`config.mk`:
```
export PLATFORM = ihp-sg13g2
export DESIGN_NAME = decode_stage_flat
export DESIGN_NICKNAME = d
export VERILOG_FILES = /design/src/rtl/decode_stage_if.sv /design/src/rtl/decode_stage.sv /design/src/flat_wrapper.sv
export SDC_FILE = /design/constraint.sdc
export NUM_CORES = 2
export LEC_CHECK = 0
export BUFFER_PORTS_ARGS = -buffer_cell sg13g2_buf_4
export CAP_MARGIN = 0
export CORE_MARGIN = 22
export CORE_UTILIZATION = 30
export CTS_CLUSTER_DIAMETER = 120
export DETAILED_ROUTE_END_ITERATION = 16
export HOLD_SLACK_MARGIN = 0.03
export PLACE_DENSITY = 0.52
export SYNTH_ARGS = -nofsm -noshare
export SYNTH_HDL_FRONTEND = slang
export SYNTH_SLANG_ARGS = --single-unit
export TNS_END_PERCENT = 1
```
`constraint.sdc`:
```
create_clock -name clk -period 1.46 [get_ports clk]
set_input_delay 0.073 -clock clk [delete_from_list [all_inputs] [get_ports clk]]
set_output_delay 0.073 -clock clk [all_outputs]
set_load 0.01 [all_outputs]
```
`src/rtl/decode_stage_if.sv`:
```
// ---------------------------------------------------------------------------
// decode_stage_if
// Bundles the decode stage's upstream handshake, write-back port and
// downstream operand bus into one interface.
//   master : the side that feeds instructions, write-backs and out_ready
//   slave  : the decode stage itself
// Parameters DATA_W / AW must match the decode_stage instance using it.
// ---------------------------------------------------------------------------
interface decode_stage_if #(
  parameter int DATA_W = 32,
  parameter int AW     = 5
);
  // upstream instruction handshake
  logic              in_valid;
  logic              in_ready;
  logic [31:0]       instruction;
  logic              flush;

  // write-back port into the register file
  logic              wb_en;
  logic [AW-1:0]     wb_addr;
  logic [DATA_W-1:0] wb_data;

  // downstream decoded operand bus
  logic              out_valid;
  logic              out_ready;
  logic [DATA_W-1:0] rs;
  logic [DATA_W-1:0] rt;
  logic [AW-1:0]     rs_addr;
  logic [AW-1:0]     rt_addr;
  logic [AW-1:0]     rd_addr;
  logic [4:0]        shamt;
  logic [5:0]        opcode;
  logic [DATA_W-1:0] extended_imm;

  modport master (
    output in_valid, instruction, flush,
    output wb_en, wb_addr, wb_data,
    output out_ready,
    input  in_ready, out_valid,
    input  rs, rt, rs_addr, rt_addr, rd_addr, shamt, opcode, extended_imm
  );

  modport slave (
    input  in_valid, instruction, flush,
    input  wb_en, wb_addr, wb_data,
    input  out_ready,
    output in_ready, out_valid,
    output rs, rt, rs_addr, rt_addr, rd_addr, shamt, opcode, extended_imm
  );
endinterface

```
`src/rtl/decode_stage.sv`:
```
// ---------------------------------------------------------------------------
// decode_stage
// MIPS-style decode stage: register file plus a one-entry output register
// with valid/ready handshaking. An accepted instruction is split into its
// fields, its rs/rt registers are read and its immediate is extended; the
// results appear one cycle later and are held until taken downstream.
//
// Ports
//   clk    : clock, all state updates on the rising edge
//   rst_n  : synchronous active-low reset (clears outputs and register file)
//   bus    : decode_stage_if.slave
//            in_valid/in_ready/instruction/flush  upstream handshake
//            wb_en/wb_addr/wb_data                register write-back
//            out_valid/out_ready + operand fields downstream handshake
//
// Build option
//   DECODE_STAGE_BYPASS_EN : forward a same-edge write-back into captured
//   and stalled rs/rt operands. Undefined: operands always see the register
//   value from before the write and held operands never change.
//
// Assumes AW <= 5 (register fields are 5 bits) and DATA_W > 16.
// ---------------------------------------------------------------------------
module decode_stage #(
  parameter int DATA_W  = 32,
  parameter int REG_CNT = 32,
  parameter int AW      = $clog2(REG_CNT)
) (
  input logic           clk,
  input logic           rst_n,
  decode_stage_if.slave bus
);

  typedef enum logic {
    ST_EMPTY = 1'b0,
    ST_FULL  = 1'b1
  } state_t;

  state_t            state_q, state_d;
  logic              in_ready_c;
  logic              capture;

  logic [DATA_W-1:0] regs [REG_CNT];

  logic [5:0]        f_op;
  logic [4:0]        f_rs, f_rt, f_rd, f_shamt;
  logic [15:0]       f_imm;
  logic [AW-1:0]     a_rs, a_rt, a_rd;
  logic              zero_ext;
  logic [DATA_W-1:0] imm_ext;
  logic [DATA_W-1:0] rs_read, rt_read;

  logic [DATA_W-1:0] rs_q, rt_q, imm_q;
  logic [AW-1:0]     rs_addr_q, rt_addr_q, rd_addr_q;
  logic [4:0]        shamt_q;
  logic [5:0]        opcode_q;

  logic              unused_ok;

  // Field extraction; register fields are truncated to the register file's
  // address width, shamt and opcode are taken whole.
  assign f_op    = bus.instruction[31:26];
  assign f_rs    = bus.instruction[25:21];
  assign f_rt    = bus.instruction[20:16];
  assign f_rd    = bus.instruction[15:11];
  assign f_shamt = bus.instruction[10:6];
  assign f_imm   = bus.instruction[15:0];
  assign a_rs    = f_rs[AW-1:0];
  assign a_rt    = f_rt[AW-1:0];
  assign a_rd    = f_rd[AW-1:0];

  // funct bits and any truncated address bits are not needed here
  assign unused_ok = ^{bus.instruction[5:0], f_rs, f_rt, f_rd};

  // andi/ori/xori use a zero-extended immediate, everything else sign-extends
  assign zero_ext = (f_op == 6'h0C) || (f_op == 6'h0D) || (f_op == 6'h0E);
  assign imm_ext  = zero_ext ? {{(DATA_W-16){1'b0}}, f_imm}
                             : {{(DATA_W-16){f_imm[15]}}, f_imm};

  // Register read ports. Register 0 is forced to zero on read so it never
  // needs special handling in the write path beyond ignoring writes.
  always_comb begin
    rs_read = (a_rs == '0) ? '0 : regs[a_rs];
    rt_read = (a_rt == '0) ? '0 : regs[a_rt];
`ifdef DECODE_STAGE_BYPASS_EN
    if (bus.wb_en && (a_rs != '0) && (bus.wb_addr == a_rs)) rs_read = bus.wb_data;
    if (bus.wb_en && (a_rt != '0) && (bus.wb_addr == a_rt)) rt_read = bus.wb_data;
`endif
  end

  // Handshake state: EMPTY accepts freely, FULL accepts only when the held
  // operands leave this same cycle. Flush wins over everything.
  always_comb begin
    state_d    = state_q;
    in_ready_c = (state_q == ST_EMPTY) || bus.out_ready;
    capture    = bus.in_valid && in_ready_c && !bus.flush;
    if (bus.flush) begin
      state_d = ST_EMPTY;
    end else if (capture) begin
      state_d = ST_FULL;
    end else if ((state_q == ST_FULL) && bus.out_ready) begin
      state_d = ST_EMPTY;
    end
  end

  // State register
  always_ff @(posedge clk) begin
    if (!rst_n) begin
      state_q <= ST_EMPTY;
    end else begin
      state_q <= state_d;
    end
  end

  // Register file: write-back is independent of the handshake; reset clears
  // every entry and beats a write on the same edge.
  always_ff @(posedge clk) begin
    if (!rst_n) begin
      for (int i = 0; i < REG_CNT; i++) begin
        regs[i] <= '0;
      end
    end else if (bus.wb_en && (bus.wb_addr != '0)) begin
      regs[bus.wb_addr] <= bus.wb_data;
    end
  end

`ifdef DECODE_STAGE_BYPASS_EN
  logic stall;
  logic hit_rs_held, hit_rt_held;

  // A write landing on a held, still-stalled operand refreshes it so the
  // consumer never sees a stale value.
  assign stall       = (state_q == ST_FULL) && !bus.out_ready && !bus.flush;
  assign hit_rs_held = bus.wb_en && (rs_addr_q != '0) && (bus.wb_addr == rs_addr_q);
  assign hit_rt_held = bus.wb_en && (rt_addr_q != '0) && (bus.wb_addr == rt_addr_q);
`endif

  // Output register: load on capture, otherwise hold
  always_ff @(posedge clk) begin
    if (!rst_n) begin
      rs_q      <= '0;
      rt_q      <= '0;
      imm_q     <= '0;
      rs_addr_q <= '0;
      rt_addr_q <= '0;
      rd_addr_q <= '0;
      shamt_q   <= '0;
      opcode_q  <= '0;
    end else if (capture) begin
      rs_q      <= rs_read;
      rt_q      <= rt_read;
      imm_q     <= imm_ext;
      rs_addr_q <= a_rs;
      rt_addr_q <= a_rt;
      rd_addr_q <= a_rd;
      shamt_q   <= f_shamt;
      opcode_q  <= f_op;
    end
`ifdef DECODE_STAGE_BYPASS_EN
    else if (stall) begin
      if (hit_rs_held) rs_q <= bus.wb_data;
      if (hit_rt_held) rt_q <= bus.wb_data;
    end
`endif
  end

  assign bus.in_ready     = in_ready_c;
  assign bus.out_valid    = (state_q == ST_FULL);
  assign bus.rs           = rs_q;
  assign bus.rt           = rt_q;
  assign bus.extended_imm = imm_q;
  assign bus.rs_addr      = rs_addr_q;
  assign bus.rt_addr      = rt_addr_q;
  assign bus.rd_addr      = rd_addr_q;
  assign bus.shamt        = shamt_q;
  assign bus.opcode       = opcode_q;

endmodule

```
`src/flat_wrapper.sv`:
```
// flat-port wrapper written by rule: the top's interface ports become plain ports
module decode_stage_flat 
#(
  parameter int DATA_W  = 32,
  parameter int REG_CNT = 32,
  parameter int AW      = $clog2(REG_CNT)
)
  (clk, rst_n, bus_in_valid, bus_instruction, bus_flush, bus_wb_en, bus_wb_addr, bus_wb_data, bus_out_ready, bus_in_ready, bus_out_valid, bus_rs, bus_rt, bus_rs_addr, bus_rt_addr, bus_rd_addr, bus_shamt, bus_opcode, bus_extended_imm);
  decode_stage_if #(.DATA_W(DATA_W), .AW(AW)) bus_i ();
  input logic clk;
  input logic rst_n;
  input wire logic [$bits(bus_i.in_valid)-1:0] bus_in_valid;
  input wire logic [$bits(bus_i.instruction)-1:0] bus_instruction;
  input wire logic [$bits(bus_i.flush)-1:0] bus_flush;
  input wire logic [$bits(bus_i.wb_en)-1:0] bus_wb_en;
  input wire logic [$bits(bus_i.wb_addr)-1:0] bus_wb_addr;
  input wire logic [$bits(bus_i.wb_data)-1:0] bus_wb_data;
  input wire logic [$bits(bus_i.out_ready)-1:0] bus_out_ready;
  output wire logic [$bits(bus_i.in_ready)-1:0] bus_in_ready;
  output wire logic [$bits(bus_i.out_valid)-1:0] bus_out_valid;
  output wire logic [$bits(bus_i.rs)-1:0] bus_rs;
  output wire logic [$bits(bus_i.rt)-1:0] bus_rt;
  output wire logic [$bits(bus_i.rs_addr)-1:0] bus_rs_addr;
  output wire logic [$bits(bus_i.rt_addr)-1:0] bus_rt_addr;
  output wire logic [$bits(bus_i.rd_addr)-1:0] bus_rd_addr;
  output wire logic [$bits(bus_i.shamt)-1:0] bus_shamt;
  output wire logic [$bits(bus_i.opcode)-1:0] bus_opcode;
  output wire logic [$bits(bus_i.extended_imm)-1:0] bus_extended_imm;
  assign bus_i.in_valid = bus_in_valid;
  assign bus_i.instruction = bus_instruction;
  assign bus_i.flush = bus_flush;
  assign bus_i.wb_en = bus_wb_en;
  assign bus_i.wb_addr = bus_wb_addr;
  assign bus_i.wb_data = bus_wb_data;
  assign bus_i.out_ready = bus_out_ready;
  assign bus_in_ready = bus_i.in_ready;
  assign bus_out_valid = bus_i.out_valid;
  assign bus_rs = bus_i.rs;
  assign bus_rt = bus_i.rt;
  assign bus_rs_addr = bus_i.rs_addr;
  assign bus_rt_addr = bus_i.rt_addr;
  assign bus_rd_addr = bus_i.rd_addr;
  assign bus_shamt = bus_i.shamt;
  assign bus_opcode = bus_i.opcode;
  assign bus_extended_imm = bus_i.extended_imm;
  decode_stage #(.DATA_W(DATA_W), .REG_CNT(REG_CNT), .AW(AW)) u_core (.clk(clk), .rst_n(rst_n), .bus(bus_i));
endmodule
```
`ihp-sg13g2_excerpts/config.mk`:
```
# From ihp-sg13g2/config.mk (excerpt)
# A value set with ?= is a default, which the design's own settings replace.
export DONT_USE_CELLS += \
sg13g2_lgcp_1 \
sg13g2_sighold \
sg13g2_slgcp_1 \
sg13g2_dfrbp_2
export IO_PLACER_V ?= Metal2
export IO_PLACER_H ?= Metal3
export CORE_MARGIN ?= 17.5
export PLACE_DENSITY ?= 0.65
export MIN_ROUTING_LAYER    ?= Metal2
export MAX_ROUTING_LAYER    ?= Metal5
```
`ihp-sg13g2_excerpts/tech.lef`:
```
# From ihp-sg13g2/lef/sg13g2_tech.lef (excerpt)
LAYER Metal1
  TYPE ROUTING ;
  DIRECTION HORIZONTAL ;
  PITCH 0.42 ;
  WIDTH 0.16 ;
END Metal1
LAYER Metal2
  TYPE ROUTING ;
  DIRECTION VERTICAL ;
  PITCH 0.48 ;
  WIDTH 0.20 ;
END Metal2
LAYER Metal3
  TYPE ROUTING ;
  DIRECTION HORIZONTAL ;
  PITCH 0.42 ;
  WIDTH 0.20 ;
END Metal3
LAYER Metal4
  TYPE ROUTING ;
  DIRECTION VERTICAL ;
  PITCH 0.48 ;
  WIDTH 0.20 ;
END Metal4
LAYER Metal5
  TYPE ROUTING ;
  DIRECTION HORIZONTAL ;
  PITCH 0.42 ;
  WIDTH 0.20 ;
END Metal5
# From ihp-sg13g2/lef/sg13g2_stdcell.lef (excerpt)
SITE CoreSite
  CLASS CORE ;
  SIZE 0.48 BY 3.78 ;
END CoreSite
```
`ihp-sg13g2_excerpts/setRC.tcl`:
```
# From ihp-sg13g2/setRC.tcl (excerpt)
# kohm/um and pF/um, for estimates until the routed wires are extracted.
set_layer_rc -layer Metal2 -resistance 2.53519E-03 -capacitance 1.69121E-04
set_layer_rc -layer Metal3 -resistance 1.54329E-03 -capacitance 1.82832E-04
set_layer_rc -layer Metal4 -resistance 6.31424E-04 -capacitance 1.66454E-04
set_layer_rc -layer Metal5 -resistance 6.84051E-04 -capacitance 8.57431E-05
set_wire_rc -signal -resistance 2.07259E-03 -capacitance 1.73072E-04
set_wire_rc -clock -resistance 2.48603E-03 -capacitance 1.44812E-04
```
`ihp-sg13g2_excerpts/cells.lib`:
```
/* An excerpt, not the whole library; the values are those that the flow read. It holds, for a
   selection of cell families, the type with the most total area after synthesis. It also covers
   part of the worst setup path after synthesis. Some of that path's arcs have their delay table,
   with only the index points near the path's slews and loads. Where several tables fit an arc's
   edges, the slowest sets its delay; tables that set no delay on this path are left out. Further
   tables are examples, with their first few index points only. Everything else is left out. */
/* ihp-sg13g2/lib/sg13g2_stdcell_typ_1p20V_25C.lib */
library (sg13g2_stdcell_typ_1p20V_25C) {
  delay_model : table_lookup;
  capacitive_load_unit (1,pf);
  leakage_power_unit : "1pW";
  time_unit : "1ns";
  voltage_unit : "1V";
  nom_temperature : 25;
  nom_voltage : 1.2;
  operating_conditions (sg13g2_stdcell_typ_1p20V_25C) {
    process : 1;
    temperature : 25;
    voltage : 1.2;
  }
  power_lut_template (POWER_7x7ds1) {
    variable_1 : input_transition_time;
    variable_2 : total_output_net_capacitance;
  }
  lu_table_template (TIMING_DELAY_7x7ds1) {
    variable_1 : input_net_transition;
    variable_2 : total_output_net_capacitance;
  }
  power_lut_template (passive_POWER_7x1ds1) {
    variable_1 : input_transition_time;
  }
  cell (sg13g2_a22oi_1) {
    area : 10.8486;
    pin (Y) {
      direction : "output";
      function : "!((A1*A2)+(B1*B2))";
      timing () {
        related_pin : "B2";
        timing_sense : negative_unate;
        timing_type : combinational;
        when : "(A1 * !A2)";
        cell_rise (TIMING_DELAY_7x7ds1) {
          index_1 ("0.0186, 0.0966");
          index_2 ("0.001, 0.0234");
          values ( \
            "0.0488768, 0.181292", \
            "0.0767183, 0.216653" \
          );
        }
      }
    }
    pin (A1) {
      direction : "input";
      capacitance : 0.00310361;
    }
    pin (A2) {
      direction : "input";
      capacitance : 0.00309569;
    }
    pin (B1) {
      direction : "input";
      capacitance : 0.00303787;
    }
    pin (B2) {
      direction : "input";
      capacitance : 0.00301539;
    }
  }
  cell (sg13g2_buf_4) {
    area : 14.5152;
    pin (X) {
      direction : "output";
      function : "A";
      timing () {
        related_pin : "A";
        timing_sense : positive_unate;
        timing_type : combinational;
        cell_rise (TIMING_DELAY_7x7ds1) {
          index_1 ("0.0186, 0.0966, 0.174");
          index_2 ("0.0936, 0.156, 0.2592");
          values ( \
            "0.146472, 0.190494, 0.262318", \
            "0.189354, 0.233147, 0.305124", \
            "0.221334, 0.264958, 0.336668" \
          );
        }
      }
    }
    pin (A) {
      direction : "input";
      capacitance : 0.00370215;
    }
  }
  cell (sg13g2_buf_8) {
    area : 23.5872;
    cell_leakage_power : 692.69;
    pin (X) {
      direction : "output";
      function : "A";
      timing () {
        related_pin : "A";
        timing_sense : positive_unate;
        timing_type : combinational;
        cell_rise (TIMING_DELAY_7x7ds1) {
          index_1 ("0.0186, 0.0966");
          index_2 ("0.001, 0.1872, 0.312");
          values ( \
            "0.0558704, 0.128711, 0.172578", \
            "0.0936785, 0.167695, 0.211413" \
          );
        }
      }
    }
    pin (A) {
      direction : "input";
      capacitance : 0.00856578;
    }
  }
  cell (sg13g2_dfrbpq_1) {
    area : 48.9888;
    cell_leakage_power : 510.516;
    pin (Q) {
      direction : "output";
      function : "IQ";
    }
    pin (CLK) {
      direction : "input";
      capacitance : 0.00276968;
      internal_power () {
        rise_power (passive_POWER_7x1ds1) {
          index_1 ("0.0186, 0.0966, 0.174");
          values ( \
            "0.0110468, 0.0106605, 0.0106869" \
          );
        }
      }
    }
    pin (D) {
      direction : "input";
      capacitance : 0.00141962;
    }
    pin (RESET_B) {
      direction : "input";
      capacitance : 0.00508666;
    }
    ff (IQ,IQN) {
      clear : "RESET_B'";
      clocked_on : "CLK";
      next_state : "D";
    }
  }
  cell (sg13g2_mux2_1) {
    area : 18.144;
    pin (X) {
      direction : "output";
      function : "(!S*A0)+(S*A1)";
      timing () {
        related_pin : "A1";
        timing_sense : positive_unate;
        timing_type : combinational;
        cell_fall (TIMING_DELAY_7x7ds1) {
          index_1 ("0.0186, 0.0966, 0.174");
          index_2 ("0.001, 0.0234");
          values ( \
            "0.0969935, 0.171768", \
            "0.128675, 0.204437", \
            "0.152699, 0.230586" \
          );
        }
      }
    }
    pin (A0) {
      direction : "input";
      capacitance : 0.00278055;
    }
    pin (A1) {
      direction : "input";
      capacitance : 0.00288461;
    }
    pin (S) {
      direction : "input";
      capacitance : 0.00505031;
    }
  }
  cell (sg13g2_mux4_1) {
    area : 38.1024;
    cell_leakage_power : 464.975;
    pin (X) {
      direction : "output";
      function : "(A0*(!S0*!S1))+(A1*(S0*!S1))+(A2*(!S0*S1))+(A3*(S0*S1))";
      timing () {
        related_pin : "S0";
        timing_sense : negative_unate;
        timing_type : combinational;
        when : "(A2 * !A3 * S1)";
        cell_fall (TIMING_DELAY_7x7ds1) {
          index_1 ("0.0966, 0.174, 0.3294");
          index_2 ("0.001, 0.0234, 0.039");
          values ( \
            "0.234428, 0.315231, 0.355565", \
            "0.259685, 0.3404, 0.380296", \
            "0.296848, 0.377372, 0.417106" \
          );
        }
      }
      internal_power () {
        related_pin : "S1";
        rise_power (POWER_7x7ds1) {
          index_1 ("0.0186, 0.0966, 0.174");
          index_2 ("0.001, 0.0234, 0.039");
          values ( \
            "0.00743647, 0.00773567, 0.00778137", \
            "0.00772987, 0.00809227, 0.00811607", \
            "0.00800182, 0.00827592, 0.00834792" \
          );
        }
      }
    }
    pin (A0) {
      direction : "input";
      capacitance : 0.0027824;
    }
    pin (A1) {
      direction : "input";
      capacitance : 0.00275974;
    }
    pin (A2) {
      direction : "input";
      capacitance : 0.00278105;
    }
    pin (A3) {
      direction : "input";
      capacitance : 0.00284281;
    }
    pin (S0) {
      direction : "input";
      capacitance : 0.00824878;
    }
    pin (S1) {
      direction : "input";
      capacitance : 0.00501805;
    }
  }
  cell (sg13g2_nand2_1) {
    area : 7.2576;
    cell_leakage_power : 81.2456;
    pin (Y) {
      direction : "output";
      function : "!(A*B)";
    }
    pin (A) {
      direction : "input";
      capacitance : 0.00288593;
    }
    pin (B) {
      direction : "input";
      capacitance : 0.00297812;
    }
  }
  cell (sg13g2_o21ai_1) {
    area : 9.072;
    cell_leakage_power : 126.64;
    pin (Y) {
      direction : "output";
      function : "!((A1+A2)*B1)";
      timing () {
        related_pin : "B1";
        timing_sense : negative_unate;
        timing_type : combinational;
        when : "(!A1 * A2)";
        cell_fall (TIMING_DELAY_7x7ds1) {
          index_1 ("0.0186, 0.0966");
          index_2 ("0.001, 0.0234");
          values ( \
            "0.0305325, 0.125421", \
            "0.0513187, 0.164905" \
          );
        }
      }
    }
    pin (A1) {
      direction : "input";
      capacitance : 0.00337155;
    }
    pin (A2) {
      direction : "input";
      capacitance : 0.0033406;
    }
    pin (B1) {
      direction : "input";
      capacitance : 0.00320963;
    }
  }
}
```
== The excerpt's cells in the synthesized netlist ==
Instances and area
  dfrbpq_1: number 1090, total area 53397.8 µm²
  mux4_1: number 458, total area 17450.9 µm²
  nand2_1: number 1961, total area 14232.2 µm²
  o21ai_1: number 1054, total area 9561.9 µm²
  buf_8: number 275, total area 6486.5 µm²
  mux2_1: number 154, total area 2794.2 µm²
  buf_4: number 113, total area 1640.2 µm²
  a22oi_1: number 65, total area 705.2 µm²
  other types (28): number 1104, total area 10654.2 µm²
  all cells: number 6274, total area 116922.9 µm²

== Slew, load and delay along the worst setup path after synthesis ==
OpenSTA, ideal clock, no wires.
Launch
  kind: input -> register
  arrival at the input port: 0.0730 ns
Arcs
  buf_8: timing arc A to X, edge in and out rise to rise, slew at the input 0.0000 ns, fanout 4, load capacitance 0.0284 pF, cell delay 0.0575 ns
  buf_8: timing arc A to X, edge in and out rise to rise, slew at the input 0.0268 ns, fanout 8, load capacitance 0.0721 pF, cell delay 0.0877 ns
  buf_8: timing arc A to X, edge in and out rise to rise, slew at the input 0.0490 ns, fanout 10, load capacitance 0.0603 pF, cell delay 0.0940 ns
  buf_4: timing arc A to X, edge in and out rise to rise, slew at the input 0.0442 ns, fanout 10, load capacitance 0.0983 pF, cell delay 0.1638 ns
  mux4_1: timing arc S0 to X, edge in and out rise to fall, slew at the input 0.1118 ns, fanout 1, load capacitance 0.0028 pF, cell delay 0.2460 ns
  mux2_1: timing arc A1 to X, edge in and out fall to fall, slew at the input 0.0385 ns, fanout 1, load capacitance 0.0030 pF, cell delay 0.1116 ns
  a22oi_1: timing arc B2 to Y, edge in and out fall to rise, slew at the input 0.0355 ns, fanout 1, load capacitance 0.0033 pF, cell delay 0.0687 ns
  o21ai_1: timing arc B1 to Y, edge in and out rise to fall, slew at the input 0.0731 ns, fanout 1, load capacitance 0.0014 pF, cell delay 0.0471 ns
End of the path
  arrival: 0.9495 ns
  required time: 1.3379 ns
  setup slack: 0.3884 ns

==> flow_summary.ini <==
[clock_tree]
cts_buffers = 186
path_clk_slew_ns = 0.03
cts_tree = built
cts.path.max_buffers = 4
cts.sinks = 1090
htree_levels = 5
cts_root_buffer = buf_16
clk_latency_ns = 0.44

[min_path]
hp-class = input pin to register

[final_layout]
area_delta_synth_final_pct = 22.8
drive_above_1_share_pct = 12.7
fin_nets = 8436
fillCellCount = 24000
multi_input_area_um2 = 51800
layout_commonest_cell = nand2_1
final_cells = 8373
register_area_um2 = 53400
utilization_pct = 37.1
layout_common_cells = 1961 x nand2_1, 1090 x dfrbpq_1, 1090 x tiehi

[timing]
fin_crit_ns = 1.49
hold_viol_final = 0
fmax_mhz = 672
maxSlewHeadroom_pct = 78.5
rsz0062_at_grt = true
setup_viol = 14
holdWs_ns = 0.144
finalCritPeriodShare_pct = 102
setup_ws_ns = -0.0287
worst_pin_slew_ns = 0.538
maxSlewViolCount = 0
fin_skew_ns = 0.0180
drv_fanout = 1

[pwr]
power_frac_clock_pct = 39.0
leakagePower_nw = 16200
sequentialPowerShare_pct = 53.9
power_mw = 76.0
p_sw_mw = 12.9
peakVddDrop_uv = 23000
power_density_nw_per_um2 = 529
p_int_mw = 63.0
p_sw_share_pct = 17.0
combPwrFrac_pct = 7.1

[floorplan]
die_w_um = 668
io_pins = 199
core-area_um2 = 387000
start_util_pct = 30.2
dieArea_um2 = 447000
chipHeight_um = 668
rows = 164
taps = 0

[logic_synthesis]
synth_compound_area_share_pct = 10.7
synth_comb_area_leader = multiplexers
syn_area_per_cell_um2 = 18.6
synthXorXnorAreaFrac_pct = 0
synth.distinct_cells = 36
synth-simple-area-share_pct = 16.3
syn_area_um2 = 117000
syn_inst = 6274
synthMuxAreaShare_pct = 17.3
seq_area_frac_synth_pct = 45.7
ys_ff_latch = 1090
yosys_warnings = 1
synthFlopType = dfrbpq_1

[setup_path]
crit_family = buffers and inverters
cp_common_cell = dlygate4sd3_1
critPathKind = input pin to register
slowest_delay_ns = 0.41
crit_chain = dlygate4sd3_1, buf_4, nand2_2, dlygate4sd3_1, nor3_1, buf_2, buf_1, nand2_1, o21ai_1
crit_buf_inv = 5
worstSetupEndpointType = register
crit_path_max_fanout = 5
crit_path_start_kind = input pin
required_ns = 1.77
cp.arrival_ns = 1.80
crit_slowest_cell = dlygate4sd3_1

[route]
firstDrtPassIters = 6
ant_nets = 0
via_per_inst = 6.32
drcViolationCount = 0
via_count = 52900
drt_iter0_markers = 3174
wire_per_inst_um = 39.4
routed_wl_um = 330000

[global_routing]
grt_max_degree = 17
grt_pass1_vias = 52600
antenna_found_initial = 17
grt-ovfl-total = 0
grt_pass1_wl_um = 461000
track_usage_pct = 9.28

[placement]
io_buffers = 198
dp_cells = 8107
place.gp.congestion = 0.545
dp_hpwl_um = 265000

[run_status]
violations = max-fanout violations, negative setup slack
status = finished, violations left

[job]
drv_cap = 0
-- final cells by class --
type | instances | area share, %
clock buffers | 196 | 6.19
diodes | 3 | 0.0114
flip-flops and latches | 1090 | 37.2
clock inverters | 1 | 0.00379
inverters | 42 | 0.163
tie cells | 1090 | 5.51
multi-input cells | 4383 | 36.1
repair buffers | 1568 | 14.9
-- path summary, 6_finish.rpt --
path / depth (start not counted) / startpoint / endpoint / slack, ns
max reg2reg: 8 / u_core.bus.out_valid$_SDFFE_PP0P_ / u_core.bus.rs[9]$_SDFFE_PN0P_ / 0.11
max: 9 / bus_wb_addr[4] / u_core.regs[25][26]$_SDFFCE_PN0P_ / -0.03
min reg2reg: 2 / u_core.bus.extended_imm[1]$_SDFFE_PN0P_ / u_core.bus.extended_imm[1]$_SDFFE_PN0P_ / 0.30
min: 5 / bus_instruction[19] / u_core.bus.rt[18]$_SDFFE_PN0P_ / 0.14
-- worst min-delay path, stage by stage --
cell	delay, ns
buf_4	0.09
buf_8	0.10
and3_1	0.13
nor4_1	0.05
o21ai_1	0.07
-- Yosys cell counts, types with 21 or more instances --
| master | n | area (um2) |
|---|---|---|
| nand3_1 | 164 | 1490 |
| nand4_1 | 31 | 337 |
| buf_4 | 113 | 1640 |
| nand3b_1 | 48 | 610 |
| nand2_1 | 1961 | 14200 |
| a21oi_1 | 96 | 871 |
| a22oi_1 | 65 | 705 |
| nor3_1 | 54 | 490 |
| nor2b_1 | 21 | 191 |
| o21ai_1 | 1054 | 9560 |
| buf_1 | 263 | 1910 |
| buf_2 | 93 | 844 |
| inv_1 | 39 | 212 |
| buf_8 | 275 | 6490 |
| mux4_1 | 458 | 17500 |
| nand2b_1 | 67 | 608 |
| a221oi_1 | 60 | 871 |
| dfrbpq_1 | 1090 | 53400 |
| nor2_1 | 52 | 377 |
| mux2_1 | 154 | 2790 |
| a21o_1 | 38 | 483 |
-- flip-flops by register name (all words and copies together), names as in the netlist --
name,flops
u_core.bus.extended_imm,9
u_core.bus.opcode,6
u_core.bus.out_valid,1
u_core.bus.rd_addr,4
u_core.bus.rs,32
u_core.bus.rs_addr,5
u_core.bus.rt,32
u_core.bus.rt_addr,5
u_core.bus.shamt,4
u_core.regs,992
-- metal layers --
layer | wire length (um) | up-vias | track usage [%]
Metal1 | - | 26400 | -
Metal2 | 168000 | 25300 | 22.1
Metal3 | 149000 | 1268 | 15.2
Metal4 | 13200 | 21 | 0.476
Metal5 | 255 | - | 0.0181
-- kinds of logic (layout without fill, tap and decap cells) --
family | after synthesis | in the layout
other | 1 | 1093
AND/OR/NAND/NOR | 2458 | 2458
buffers and inverters | 800 | 1807
multiplexers | 612 | 612
AO/OA/AOI/OAI | 1313 | 1313
flip-flops | 1090 | 1090
-- metrics by stage --
step / TNS (ns) / setup WS, ns / area, um2
after floorplan: 0 / 0.388 / 125000
after global placement: -13.59 / -0.254 / 134000
after detailed placement: -16.15 / -0.389 / 134000
after CTS: 0 / 0.0487 / 144000
after global routing: -0.0121 / -0.00716 / 144000
final: -0.229 / -0.0287 / 144000
-- power groups by stage --
stage          sequential (mW)  combinational (mW)  clock, mW
5_1_grt                   40.9                5.70       31.0
2_1_floorplan             41.2                3.48          0
3_5_place_dp              41.3                5.18          0
3_3_place_gp              41.3                5.16          0
6_report                  40.9                5.37       29.7
4_1_cts                   40.9                5.32       29.8
-- timing repair --
item / 4_1_cts / 5_1_grt
setup buffers: 0 / 1
resized for setup: 1 / 0
hold buffers: 65 / 0
setup endpoints to repair: 32 / 7
gates cloned: 0 / 0
pin swaps: 0 / 1
endpoints found under the hold margin: 808 / 0
No activity file was read; power rests on OpenSTA's default activity.
